<file path="config.mk">
export PLATFORM = ihp-sg13g2
export DESIGN_NAME = lsu_mem_ctrl
export DESIGN_NICKNAME = d
export VERILOG_FILES = /design/src/rtl/lsu_mem_ctrl.sv
export SDC_FILE = /design/constraint.sdc
export NUM_CORES = 1
export LEC_CHECK = 0
export BUFFER_PORTS_ARGS = -buffer_cell sg13g2_buf_4
export CAP_MARGIN = 10
export CORE_ASPECT_RATIO = 1.75
export CORE_MARGIN = 35
export CORE_UTILIZATION = 55
export CTS_CLUSTER_SIZE = 4
export DETAILED_ROUTE_END_ITERATION = 6
export GPL_ROUTABILITY_DRIVEN = 0
export HOLD_SLACK_MARGIN = 0.1
export PLACE_DENSITY = 0.9
export SETUP_SLACK_MARGIN = 0.02
export SYNTH_ARGS = -nofsm -noshare
export SYNTH_HDL_FRONTEND = slang
export SYNTH_SLANG_ARGS = --single-unit
</file>
<file path="constraint.sdc">
create_clock -name clk -period 2.7 [get_ports clk]
set_input_delay 0.405 -clock clk [delete_from_list [all_inputs] [get_ports clk]]
set_output_delay 0.405 -clock clk [all_outputs]
set_load 0.05 [all_outputs]
</file>
<file path="src/rtl/lsu_mem_ctrl.sv">
// Load/store unit: sequences MEM-stage loads and stores onto a req/ack data-memory port.
// Optional REQ timeout abort is compiled in with `define LSU_TIMEOUT_EN.
module lsu_mem_ctrl #(
  parameter int TIMEOUT = 16
) (
  input  logic        clk,
  input  logic        rst,
  input  logic        rd_en,
  input  logic        wr_en,
  input  logic [2:0]  func3,
  input  logic [31:0] addr,
  input  logic [31:0] wdata,
  output logic        stall,
  output logic [31:0] rdata,
  output logic        load_valid,
  output logic        access_err,
  output logic        mem_req,
  output logic        mem_we,
  output logic [31:0] mem_addr,
  output logic [31:0] mem_wdata,
  output logic [3:0]  mem_wmask,
  input  logic        mem_ack,
  input  logic [31:0] mem_rdata
);

  typedef enum logic [1:0] {IDLE, REQ, DONE, ERR} state_t;

  state_t      state, state_nxt;
  logic        req_any, legal, aligned, timed_out, is_load;
  logic [1:0]  off;
  logic [2:0]  f3;
  logic [3:0]  lane_mask;
  logic [31:0] lane_wdata, shifted, load_fmt;

  if (TIMEOUT < 2 || TIMEOUT > 255) begin : g_bad_timeout
    $error("lsu_mem_ctrl: TIMEOUT must be in 2..255");
  end

  assign req_any = rd_en | wr_en;

  // Stores win over loads, so legality and lane steering key off wr_en.
  always_comb begin
    if (wr_en) legal = (func3 == 3'b000) || (func3 == 3'b001) || (func3 == 3'b010);
    else       legal = func3 inside {3'b000, 3'b001, 3'b010, 3'b100, 3'b101};
    case (func3[1:0])
      2'b01:   aligned = ~addr[0];
      2'b10:   aligned = (addr[1:0] == 2'b00);
      default: aligned = 1'b1;
    endcase
    lane_mask  = 4'b0000;
    lane_wdata = wdata;
    if (wr_en) begin
      case (func3[1:0])
        2'b00: begin
          lane_mask  = 4'b0001 << addr[1:0];
          lane_wdata = {4{wdata[7:0]}};
        end
        2'b01: begin
          lane_mask  = 4'b0011 << addr[1:0];
          lane_wdata = {2{wdata[15:0]}};
        end
        default: lane_mask = 4'b1111;
      endcase
    end
  end

  always_comb begin
    shifted = mem_rdata >> {off, 3'b000};
    case (f3)
      3'b000:  load_fmt = {{24{shifted[7]}}, shifted[7:0]};
      3'b001:  load_fmt = {{16{shifted[15]}}, shifted[15:0]};
      3'b100:  load_fmt = {24'd0, shifted[7:0]};
      3'b101:  load_fmt = {16'd0, shifted[15:0]};
      default: load_fmt = shifted;
    endcase
  end

`ifdef LSU_TIMEOUT_EN
  logic [7:0] cnt;

  // Held at zero outside REQ so every access starts its budget fresh.
  always_ff @(posedge clk) begin
    if (rst)                 cnt <= 8'd0;
    else if (state != REQ)   cnt <= 8'd0;
    else if (!mem_ack)       cnt <= cnt + 8'd1;
  end

  assign timed_out = (cnt == 8'(TIMEOUT - 1)) && !mem_ack;
`else
  assign timed_out = 1'b0;
`endif

  always_comb begin
    state_nxt  = state;
    stall      = 1'b0;
    mem_req    = 1'b0;
    load_valid = 1'b0;
    access_err = 1'b0;
    case (state)
      IDLE: begin
        if (req_any) begin
          stall     = 1'b1;
          state_nxt = (legal && aligned) ? REQ : ERR;
        end
      end
      REQ: begin
        stall   = 1'b1;
        mem_req = 1'b1;
        if (mem_ack)        state_nxt = DONE;
        else if (timed_out) state_nxt = ERR;
      end
      DONE: begin
        load_valid = is_load;
        state_nxt  = IDLE;
      end
      default: begin
        access_err = 1'b1;
        state_nxt  = IDLE;
      end
    endcase
  end

  always_ff @(posedge clk) begin
    if (rst) begin
      state     <= IDLE;
      mem_we    <= 1'b0;
      mem_addr  <= 32'd0;
      mem_wdata <= 32'd0;
      mem_wmask <= 4'd0;
      rdata     <= 32'd0;
      off       <= 2'd0;
      f3        <= 3'd0;
      is_load   <= 1'b0;
    end else begin
      state <= state_nxt;
      if (state == IDLE && req_any && legal && aligned) begin
        mem_we    <= wr_en;
        mem_addr  <= {addr[31:2], 2'b00};
        mem_wdata <= lane_wdata;
        mem_wmask <= lane_mask;
        off       <= addr[1:0];
        f3        <= func3;
        is_load   <= ~wr_en;
      end
      if (state == REQ && mem_ack && is_load) rdata <= load_fmt;
    end
  end

endmodule

</file>
* Word level (Yosys, flattened, before mapping)
Cells that the tools add are included.
** Word-level totals
- Output and inout bits :: 105
- Bits of input ports :: 104
- Logic and storage cells :: 60
- Bits in registers :: 107
** Operators by class
- Shifts and indexed selects :: 3
- Equality and inequality tests :: 13
- Bitwise logic cells :: 3
- Multiplexer cells :: 16
- Reductions and logical operators :: 16
** Operators by type and width (number)
- $pmux W32 S4 :: 1
- $pmux W32 S2 :: 1
- $mux W32 :: 1
- $shr A32 B5 Y32 :: 1
- $eq A3 B3 Y1 const B :: 4
- $pmux W4 S2 :: 1
- $eq A3 B1 Y1 const B :: 2
- $logic_and A1 B1 Y1 :: 6
- $logic_not A2 Y1 :: 3
- $logic_not A3 Y1 :: 2
- $mux W2 :: 3
- $mux W1 :: 5
- $reduce_bool A5 Y1 :: 1
- $eq A2 B1 Y1 const B :: 2
- $eq A2 B2 Y1 const B :: 2
- $mux W4 :: 1
- $ne A2 B2 Y1 const B :: 2
- $pmux W1 S2 :: 2
- $pmux W2 S2 :: 1
- $shl A1 B2 Y4 const A :: 1
- $shl A2 B2 Y4 const A :: 1
- $eq A3 B2 Y1 const B :: 1
- $reduce_or A3 Y1 :: 1
- $logic_or A1 B1 Y1 :: 2
- 3 further kinds :: 4

* Logic depth before layout (Yosys ltp)
Gate-level depths: netlist (run 1).
- Depth after elaboration :: 8
- Gate-level depth with buffers :: 8

* Worst setup path after synthesis (run 1)
Ideal clock, no wire load.
- Path type :: input to output
- Start :: input wr_en
- End :: output stall
- Path slack :: 1.461 ns
- Stages on the path :: 3
- Arrival time :: 0.834 ns
- Buffers on the path :: 1
- Cells stage by stage :: buf_8 -> nor3_1 -> nor2_1
** On the way
- Cells in the longest elaborated chain, start to end :: 3
** Ends and longest elaborated chain
- start: declaration :: line 9 : input logic wr_en,
- $or A1 B1 Y1 :: line 39 : assign req_any = rd_en | wr_en;
- $mux W1 :: line 101 : if (req_any) begin
- $pmux W1 S2 :: line 99 : case (state)
- end: declaration :: line 13 : output logic stall,
Every way passes these cells.

* Worst setup path in the final report (run 1)
- Start :: register off[0]
- End :: register rdata[2]
** On the way
- Cells in the longest elaborated chain, start to end :: 2
** Ends and longest elaborated chain
- start: declaration :: line 30 : logic [1:0] off;
- start signal: assignment :: line 141 : off <= addr[1:0];
- $shr A32 B5 Y32 :: line 68 : shifted = mem_rdata >> {off, 3'b000};
- $pmux W32 S4 :: line 69 : case (f3)
- end signal: assignment :: line 145 : if (state == REQ && mem_ack && is_load) rdata <= load_fmt;
- end: declaration :: line 14 : output logic [31:0] rdata,
Every way passes these cells.
A chain may end at the register's enable or synchronous reset.

==> results.json, run 1 <==
{
  "synth_area_um2": 10990,
  "fin_cells": 982,
  "report.final.slew_viol_count": 0,
  "place_hpwl_um": 25980,
  "timing.final.crit_share": 0.5606,
  "critPathLaunchType": "register",
  "violations": "fanout limit",
  "routed-wl-metal4_um": 1451,
  "setup_tns_ps": 0,
  "min_from": "addr[13]",
  "hold_buffers": 0,
  "syn_to_final_growth_pct": 37.32,
  "critPathArrivalTime_ps": 1690,
  "routedWlPerCell_um": 31.48,
  "clk_pin_slew_ps": 30,
  "syn_avg_cell_area_um2": 17.17,
  "grt_usage": 0.09086,
  "rsz0062_at_grt": "false",
  "fin_hold_ws_ps": 275.8,
  "tightest_slew_ps": 377.8,
  "fin_util": 0.7807,
  "r2r-end": "rdata[2]$_SDFFE_PP0P_",
  "portBuffers": 206,
  "ys.flop_type": "dfrbpq_1",
  "cts_max_level": 4,
  "dr.pass1.iters": 4,
  "finalWirelength_um": 30910,
  "hold_path_depth": 3,
  "cp_max_fo": 8,
  "core_area_um2": 19330,
  "drt-vias-per-instance": 5.900,
  "finalHoldViolations": 0,
  "grt_pass1_wl_um": 44910,
  "startpoint": "off[0]$_SDFFE_PP0P_",
  "syn_inst": 640,
  "num_antenna_cells": 0,
  "finalClockSkew_ps": 8.613,
  "ys_warn_count": 1,
  "ios": 209,
  "drv_cap": 0,
  "endpoint_kind": "register",
  "layout.nets": 1083,
  "post-cts-setup-buffer-count": 0,
  "power.total_w": 0.004285,
  "antenna_found_initial": 0,
  "wl_metal3_um": 12720,
  "clock_sinks": 107,
  "final_common_cell": "buf_4",
  "ant_nets": 0,
  "worst_slew_margin_rel": 0.8493,
  "clk_latency_ps": 300,
  "drv_fanout": 1,
  "r2r_slack_ps": 1190,
  "p_leak_nw": 385.4,
  "cts_tree": "built",
  "required_ps": 2870,
  "drt-metal2-wl_um": 16740,
  "synth.distinct_cells": 36,
  "die_area_um2": 45460,
  "rows": 48,
  "vias": 5794,
  "clockBufferDepth": 2,
  "grt_max_degree": 17,
  "grt_pass1_vias": 5750,
  "seq_area_frac_synth": 0.4769,
  "cts_buffers": 17,
  "ff2ff_path_depth": 7,
  "die_y_um": 257.0,
  "hp-class": "in2reg",
  "drive_above_1_share": 0.2556,
  "rr_startpoint": "off[0]$_SDFFE_PP0P_",
  "grt_overflow_total": 0,
  "drc": 0,
  "mostFrequentLayoutCells": "206 x buf_4, 113 x a21oi_1, 107 x dfrbpq_1, 107 x tiehi, 86 x o21ai_1",
  "taps": 0,
  "cts_resized": 0,
  "die_x_um": 176.9,
  "fin_crit_ps": 1514,
  "start_util": 0.5685,
  "final-setup-viol-count": 0,
  "p_per_area_nw_per_um2": 283.9,
  "min_to": "mem_addr[13]$_SDFFE_PP0P_",
  "crit_type": "reg2reg",
  "ir_drop_mv": 6.322,
  "status": "complete, but fails checks",
  "fmax_mhz": 660.7,
  "synth-seq-cells": 107,
  "dp.cells": 960,
  "cts-root-buf": "buf_8",
  "drtIter0Drc": 420
}
[worst max-delay path, cell delays in order, from the launching register on]
cell,delay [ps]
dfrbpq_1,280
buf_1,230
buf_1,210
buf_1,210
mux2_1,230
or2_1,120
nand3_1,50
a21oi_1,60
[kinds of logic (layout without fill, tap and decap cells)]
group                  Yosys count  in the layout  synth area share
multiplexers                    50             50           0.08435
buffers and inverters           95            330            0.1040
AND/OR/NAND/NOR                164            164            0.1415
other                            2            109          0.001321
AO/OA/AOI/OAI                  222            222            0.1920
flip-flops                     107            107            0.4769
[final cells by class]
class / count / area (µm²)
flip-flops and latches: 107 / 5242
multi-input cells: 436 / 4592
fillers: 829 / 4240
repair buffers: 285 / 3565
tie cells: 109 / 791.1
clock buffers: 17 / 749.3
inverters: 23 / 127.0
clock inverters: 5 / 27.22
[worst max path at each step]
stage | endpoint | slack [ps] | depth (start not counted)
CTS | rdata[2]$_SDFFE_PP0P_ | 1190 | 7
floorplan | stall | 1460 | 3
detailed placement | mem_addr[24]$_SDFFE_PP0P_ | 940 | 9
global route | rdata[2]$_SDFFE_PP0P_ | 1110 | 7
global placement | mem_addr[2]$_SDFFE_PP0P_ | 1010 | 9
finish | rdata[2]$_SDFFE_PP0P_ | 1190 | 7
[state kept, by name (all words and copies together), names as in the netlist]
| name | count |
|---|---|
| f3 | 3 |
| mem_we | 1 |
| off | 2 |
| mem_addr | 30 |
| is_load | 1 |
| state | 2 |
| mem_wdata | 32 |
| mem_wmask | 4 |
| rdata | 32 |
[layer usage]
layer	track usage	share of wire	up-vias
Metal3	0.1288	0.41	194
Metal4	0.002225	0.047	2
Metal5	0	0.00016	-
Metal2	0.2448	0.54	2686
Metal1	-	-	2912
[stage by stage]
step           cell area (µm²)  worst slack (ps)
6_report                 15090              1186
4_1_cts                  15090              1193
3_3_place_gp             14320              1012
5_1_grt                  15090              1107
2_1_floorplan            11770              1461
3_5_place_dp             14320             943.3
[where the power goes]
part	internal, W	total (W)	switching, W
Sequential	0.00224	0.00228	0.0000337
Clock	0.000892	0.00135	0.000458
Combinational	0.000260	0.000656	0.000395
Total	0.00340	0.00428	0.000887
[synth_stat cells, types with 5 or more instances]
cell type	number	area (µm²)
nand3_1	59	535.2
mux2_1	49	889.1
buf_1	19	137.9
or2_1	14	127.0
nor3_2	9	147.0
nand2b_1	8	72.58
buf_8	19	448.2
a21oi_1	113	1025
buf_2	23	208.7
a22oi_1	7	75.94
nand2_1	19	137.9
buf_4	9	130.6
a21oi_2	12	174.2
o21ai_1	86	780.2
nor2_1	5	36.29
inv_1	22	119.8
dfrbpq_1	107	5242
nor2b_1	22	199.6
nor3_1	12	108.9
(Power assumes the default switching activity.)
==> inputs of run 2 (changes only) <==
--- a/config.mk
+++ b/config.mk
@@ -5,16 +5,17 @@
 export SDC_FILE = /design/constraint.sdc
 export NUM_CORES = 1
 export LEC_CHECK = 0
+export ABC_AREA = 1
 export BUFFER_PORTS_ARGS = -buffer_cell sg13g2_buf_4
 export CAP_MARGIN = 10
 export CORE_ASPECT_RATIO = 1.75
 export CORE_MARGIN = 35
-export CORE_UTILIZATION = 55
+export CORE_UTILIZATION = 53
 export CTS_CLUSTER_SIZE = 4
 export DETAILED_ROUTE_END_ITERATION = 6
 export GPL_ROUTABILITY_DRIVEN = 0
 export HOLD_SLACK_MARGIN = 0.1
-export PLACE_DENSITY = 0.9
+export PLACE_DENSITY = 0.88
 export SETUP_SLACK_MARGIN = 0.02
 export SYNTH_ARGS = -nofsm -noshare
 export SYNTH_HDL_FRONTEND = slang
==> constraint.sdc (replaced) <==
create_clock -name clk -period 1.45 [get_ports clk]
set_input_delay 0.2175 -clock clk [delete_from_list [all_inputs] [get_ports clk]]
set_output_delay 0.2175 -clock clk [all_outputs]
set_load 0.05 [all_outputs]
==> results.json, run 2 <==
{
  "status": "complete, but fails checks",
  "violations": "fanout limit",
  "drv_fanout": 1,
  "dr.pass1.iters": 5,
  "routedWlPerCell_um": 29.53,
  "yosys-top-cells-area": "dfrbpq_1 48%, nand2_1 13%, a21oi_1 10%, o21ai_1 4.4%, nor2_1 4.3%",
  "grt_pass1_vias": 6374,
  "syn_to_final_growth_pct": 46.43,
  "rsz0062_at_grt": "false",
  "grt_pass1_wl_um": 49040,
  "drv_cap": 0,
  "drt-vias-per-instance": 5.633,
  "p_per_area_nw_per_um2": 508.5,
  "fmax_mhz": 740.6,
  "final-setup-viol-count": 0,
  "core_area_um2": 20000,
  "clk_pin_slew_ps": 30,
  "mostFrequentLayoutCells": "209 x buf_4, 201 x nand2_1, 124 x a21oi_1, 107 x dfrbpq_1, 107 x tiehi",
  "drive_above_1_share": 0.2517,
  "worst_slew_margin_rel": 0.8924,
  "cp_max_fo": 8,
  "taps": 0,
  "critPathLaunchType": "register",
  "synth.distinct_cells": 25,
  "drc": 0,
  "rows": 49,
  "drtIter0Drc": 513,
  "portBuffers": 206,
  "top_usage_layer": "Metal2",
  "metal2_usage": 0.2426,
  "cts_buffers": 17,
  "gr-usage-metal3": 0.1459,
  "crit_type": "reg2reg",
  "seq_area_frac_synth": 0.4814,
  "synth_top_cell_by_area": "dfrbpq_1",
  "ant_nets": 0,
  "synth_top_area_frac": 0.4814,
  "synth_area_um2": 10890,
  "grt_max_degree": 17,
  "vias": 6489,
  "ios": 209,
  "ys_warn_count": 1,
  "die_area_um2": 46300,
  "clk_latency_ps": 300,
  "final_common_cell": "buf_4",
  "ys.flop_type": "dfrbpq_1",
  "syn_avg_cell_area_um2": 14.50,
  "metal4_usage": 0.01148,
  "cts-root-buf": "buf_8",
  "die_x_um": 178.4,
  "fin_util": 0.7970,
  "timing.final.crit_share": 0.9312,
  "critPathArrivalTime_ps": 1520,
  "hp-class": "in2reg",
  "syn_inst": 751,
  "cts_tree": "built",
  "setup_tns_ps": 0,
  "place_hpwl_um": 25300,
  "report.final.slew_viol_count": 0,
  "clockBufferDepth": 2,
  "num_antenna_cells": 0,
  "cts_max_level": 4,
  "endpoint_kind": "register",
  "finalHoldViolations": 0,
  "finalClockSkew_ps": 7.074,
  "finalWirelength_um": 34020,
  "reg_top3": "mem_wdata (32), rdata (32), mem_addr (30)",
  "layout.nets": 1253,
  "yosysMostFrequentCell": "nand2_1",
  "clock_sinks": 107,
  "grt_usage": 0.09756,
  "grt_overflow_total": 0,
  "ys_top_cells_by_count": "201 x nand2_1, 124 x a21oi_1, 107 x dfrbpq_1",
  "p_leak_nw": 397.2,
  "die_y_um": 259.6,
  "fin_crit_ps": 1350,
  "tightest_slew_ps": 269.8,
  "fin_hold_ws_ps": 118.6,
  "ir_drop_mv": 15.72,
  "required_ps": 1620,
  "start_util": 0.5443,
  "antenna_found_initial": 0,
  "synth-seq-cells": 107
}
## run 2: worst max-delay path: stages, from the launching register on
cell	delay, ps
dfrbpq_1	210
nor2_2	80
nor2b_2	160
inv_2	60
a21oi_2	110
buf_8	120
buf_2	80
buf_1	170
nand2_1	140
a21oi_1	100
## run 2: final cells by class
cell class / instances / area, µm²
flip-flops and latches: 107 / 5242
tie cells: 109 / 791.1
clock inverters: 5 / 27.22
inverters: 33 / 196.0
repair buffers: 327 / 4284
clock buffers: 17 / 749.3
fillers: 793 / 4061
multi-input cells: 554 / 4654
## run 2: kinds of logic after synthesis
logic type | after synthesis | share of synthesized area
compound gates | 179 | 0.1500
buf+inv | 88 | 0.08982
flops | 107 | 0.4814
other cells | 2 | 0.001333
simple gates | 375 | 0.2775
## run 2: repair_timing
item / in CTS / in global routing
setup buffers: 0 / 3
gates resized for setup: 0 / 0
setup endpoints to repair: 0 / 2
endpoints found under the hold margin: 36 / 0
hold buffers: 37 / 0
## run 2: per-stage QoR
step	std cells	power (W)	worst slack, ps	instance area (µm²)
floorplan	858	0.005052	322.7	11660
global placement	1089	0.005469	219.6	14530
detailed placement	1090	0.005489	72.18	14540
CTS	1149	0.008059	135.4	15920
global route	1152	0.008363	40.99	15940
finish	1152	0.008108	99.70	15940
## run 2: metal layers
layer	vias to the layer above	wire length, µm
Metal1	3177	-
Metal2	3001	16800
Metal3	311	14610
Metal4	0	2611
Metal5	-	0
## run 2: path summary, 6_finish.rpt
path              slack (ps)                         to  cells after the start                       from
hold reg to reg          310  mem_wmask[0]$_SDFFE_PP0P_                      2  mem_wmask[0]$_SDFFE_PP0P_
setup reg to reg         100  mem_wdata[0]$_SDFFE_PP0P_                      9      state[1]$_SDFFE_PP0P_
hold / removal           120         f3[1]$_SDFFE_PP0P_                      3                   func3[1]
setup / recovery         100  mem_wdata[0]$_SDFFE_PP0P_                      9      state[1]$_SDFFE_PP0P_
## run 2: power by group
| group | internal [W] | total [W] | switching (W) |
|---|---|---|---|
| clock | 0.00166 | 0.00254 | 0.000875 |
| combinational | 0.000535 | 0.00131 | 0.000774 |
| sequential | 0.00419 | 0.00426 | 0.0000680 |
==> inputs of run 3 (changes only) <==
--- a/config.mk
+++ b/config.mk
@@ -9,13 +9,13 @@
 export BUFFER_PORTS_ARGS = -buffer_cell sg13g2_buf_4
 export CAP_MARGIN = 10
 export CORE_ASPECT_RATIO = 1.75
-export CORE_MARGIN = 35
-export CORE_UTILIZATION = 53
+export CORE_MARGIN = 18
+export CORE_UTILIZATION = 45
 export CTS_CLUSTER_SIZE = 4
 export DETAILED_ROUTE_END_ITERATION = 6
 export GPL_ROUTABILITY_DRIVEN = 0
 export HOLD_SLACK_MARGIN = 0.1
-export PLACE_DENSITY = 0.88
+export PLACE_DENSITY = 0.77
 export SETUP_SLACK_MARGIN = 0.02
 export SYNTH_ARGS = -nofsm -noshare
 export SYNTH_HDL_FRONTEND = slang
==> results.json, run 3 (synthesis gave the netlist of run 2 again) <==
{
  "rr_startpoint": "state[0]$_SDFFE_PP0P_",
  "die_area_um2": 37130,
  "fmax_mhz": 737.0,
  "seqPwrFrac": 0.529,
  "min_from": "func3[0]",
  "grt_usage": 0.1026,
  "required_ps": 1610,
  "drv_cap": 0,
  "drtIter0Drc": 331,
  "clk_latency_ps": 300,
  "drive_above_1_share": 0.2552,
  "core_area_um2": 23910,
  "vias": 6046,
  "ant_nets": 0,
  "die_y_um": 241.8,
  "p_leak_nw": 620.1,
  "finalClockSkew_ps": 6.176,
  "power.total_w": 0.008047,
  "routedWlPerCell_um": 24.23,
  "dr.pass1.iters": 4,
  "drc": 0,
  "cts_tree": "built",
  "reg_top3": "mem_wdata (32), rdata (32), mem_addr (30)",
  "fin_hold_ws_ps": 123.8,
  "power.share.clock": 0.312,
  "grt_pass1_wl_um": 42240,
  "ios": 209,
  "mostFrequentLayoutCells": "208 x buf_4, 201 x nand2_1, 124 x a21oi_1, 107 x dfrbpq_1, 107 x tiehi",
  "drt-vias-per-instance": 5.248,
  "cts_max_level": 4,
  "worst_slew_margin_rel": 0.8709,
  "hp-class": "in2reg",
  "finalHoldViolations": 0,
  "ir_drop_mv": 14.01,
  "layout.nets": 1253,
  "portBuffers": 206,
  "start_util": 0.4554,
  "die_x_um": 153.6,
  "cp_max_fo": 8,
  "r2r-end": "rdata[0]$_SDFFE_PP0P_",
  "final_common_cell": "buf_4",
  "endpoint_kind": "register",
  "violations": "fanout limit",
  "cts_buffers": 17,
  "ff2ff_path_depth": 8,
  "num_antenna_cells": 0,
  "fin_util": 0.6676,
  "rsz0062_at_grt": "false",
  "drv_fanout": 1,
  "clock_sinks": 107,
  "finalWirelength_um": 27910,
  "clockBufferDepth": 2,
  "report.final.slew_viol_count": 0,
  "taps": 0,
  "min_to": "f3[0]$_SDFFE_PP0P_",
  "syn_to_final_growth_pct": 46.58,
  "hold_path_depth": 3,
  "p_comb_frac": 0.159,
  "timing.final.crit_share": 0.9358,
  "p_per_area_nw_per_um2": 504.2,
  "grt_pass1_vias": 6086,
  "status": "complete, but fails checks",
  "clk_pin_slew_ps": 30,
  "r2r_slack_ps": 210,
  "critPathLaunchType": "primary input",
  "rows": 54,
  "grt_overflow_total": 0,
  "cts-root-buf": "buf_8",
  "p_int_w": 0.006393,
  "fill_cells": 1201,
  "final-setup-viol-count": 0,
  "antenna_found_initial": 0,
  "fin_crit_ps": 1357,
  "crit_type": "in2reg",
  "critPathArrivalTime_ps": 1520,
  "setup_tns_ps": 0,
  "power_switching_w": 0.001654,
  "swShare": 0.2055,
  "place_hpwl_um": 22300,
  "tightest_slew_ps": 323.7,
  "grt_max_degree": 17
}
==> run 3: cell count changes in the layout (fill, tap and decap cells not counted) <==
| cell | delta |
|---|---|
| buf_4 | -1 |
| buf_8 | +1 |
| buf_1 | -4 |
| buf_2 | +4 |
==> run 3: how the worst max path moves through the flow <==
| stage | start | to | slack [ps] |
|---|---|---|---|
| after floorplan | state[0]$_SDFFE_PP0P_ | rdata[28]$_SDFFE_PP0P_ | 320 |
| after global placement | state[0]$_SDFFE_PP0P_ | rdata[0]$_SDFFE_PP0P_ | 160 |
| after detailed placement | state[0]$_SDFFE_PP0P_ | rdata[0]$_SDFFE_PP0P_ | 140 |
| after CTS | func3[2] | off[1]$_SDFFE_PP0P_ | 100 |
| after global routing | func3[2] | mem_addr[24]$_SDFFE_PP0P_ | 30 |
| final | func3[2] | off[1]$_SDFFE_PP0P_ | 90 |
==> run 3: metrics by stage <==
step,std cells,setup WS (ps),instance area [µm²]
5_1_grt,1152,25.30,15960
3_3_place_gp,1090,162.4,14550
4_1_cts,1147,97.19,15900
2_1_floorplan,858,322.7,11660
6_report,1152,93.14,15960
3_5_place_dp,1090,142.1,14550
==> run 3: repair_timing <==
| action | 4_1_cts | 5_1_grt |
|---|---|---|
| hold buffers | 35 | 2 |
| endpoints found under the hold margin | 34 | 2 |
| setup endpoints to repair | 0 | 7 |
| setup buffers | 0 | 3 |
| resized for setup | 0 | 3 |
==> run 3: layer usage <==
metal,vias to the layer above,wire (µm),GRT usage
Metal5,-,16,0
Metal4,3,1584,0.007926
Metal3,197,11710,0.1484
Metal2,2678,14590,0.2701
Metal1,3168,-,-
==> run 3: area by class of cell <==
type | instances | area [µm²] | area share
Clock buffer | 17 | 749.3 | 0.04695
Clock inverter | 5 | 27.22 | 0.001705
Inverter | 33 | 196.0 | 0.01228
Multi-Input combinational cell | 554 | 4654 | 0.2916
Sequential cell | 107 | 5242 | 0.3284
Tie cell | 109 | 791.1 | 0.04957
Timing Repair Buffer | 327 | 4300 | 0.2694
==> run 3: worst max-delay path, stage by stage <==
cell	delay, ps
dlygate4sd3_1	380
buf_4	90
nor2_2	50
nand3_1	130
nand2_2	90
nand2_2	80
buf_1	170
buf_1	180
nand2_1	60
a21oi_1	70
==> run 3: power by group through the flow <==
stage | logic (W) | clock network, W | registers, W
after floorplan | 0.000567 | 0 | 0.00449
after global placement | 0.00119 | 0 | 0.00429
after detailed placement | 0.00119 | 0 | 0.00429
after CTS | 0.00126 | 0.00257 | 0.00425
after global routing | 0.00138 | 0.00267 | 0.00426
final | 0.00128 | 0.00251 | 0.00426
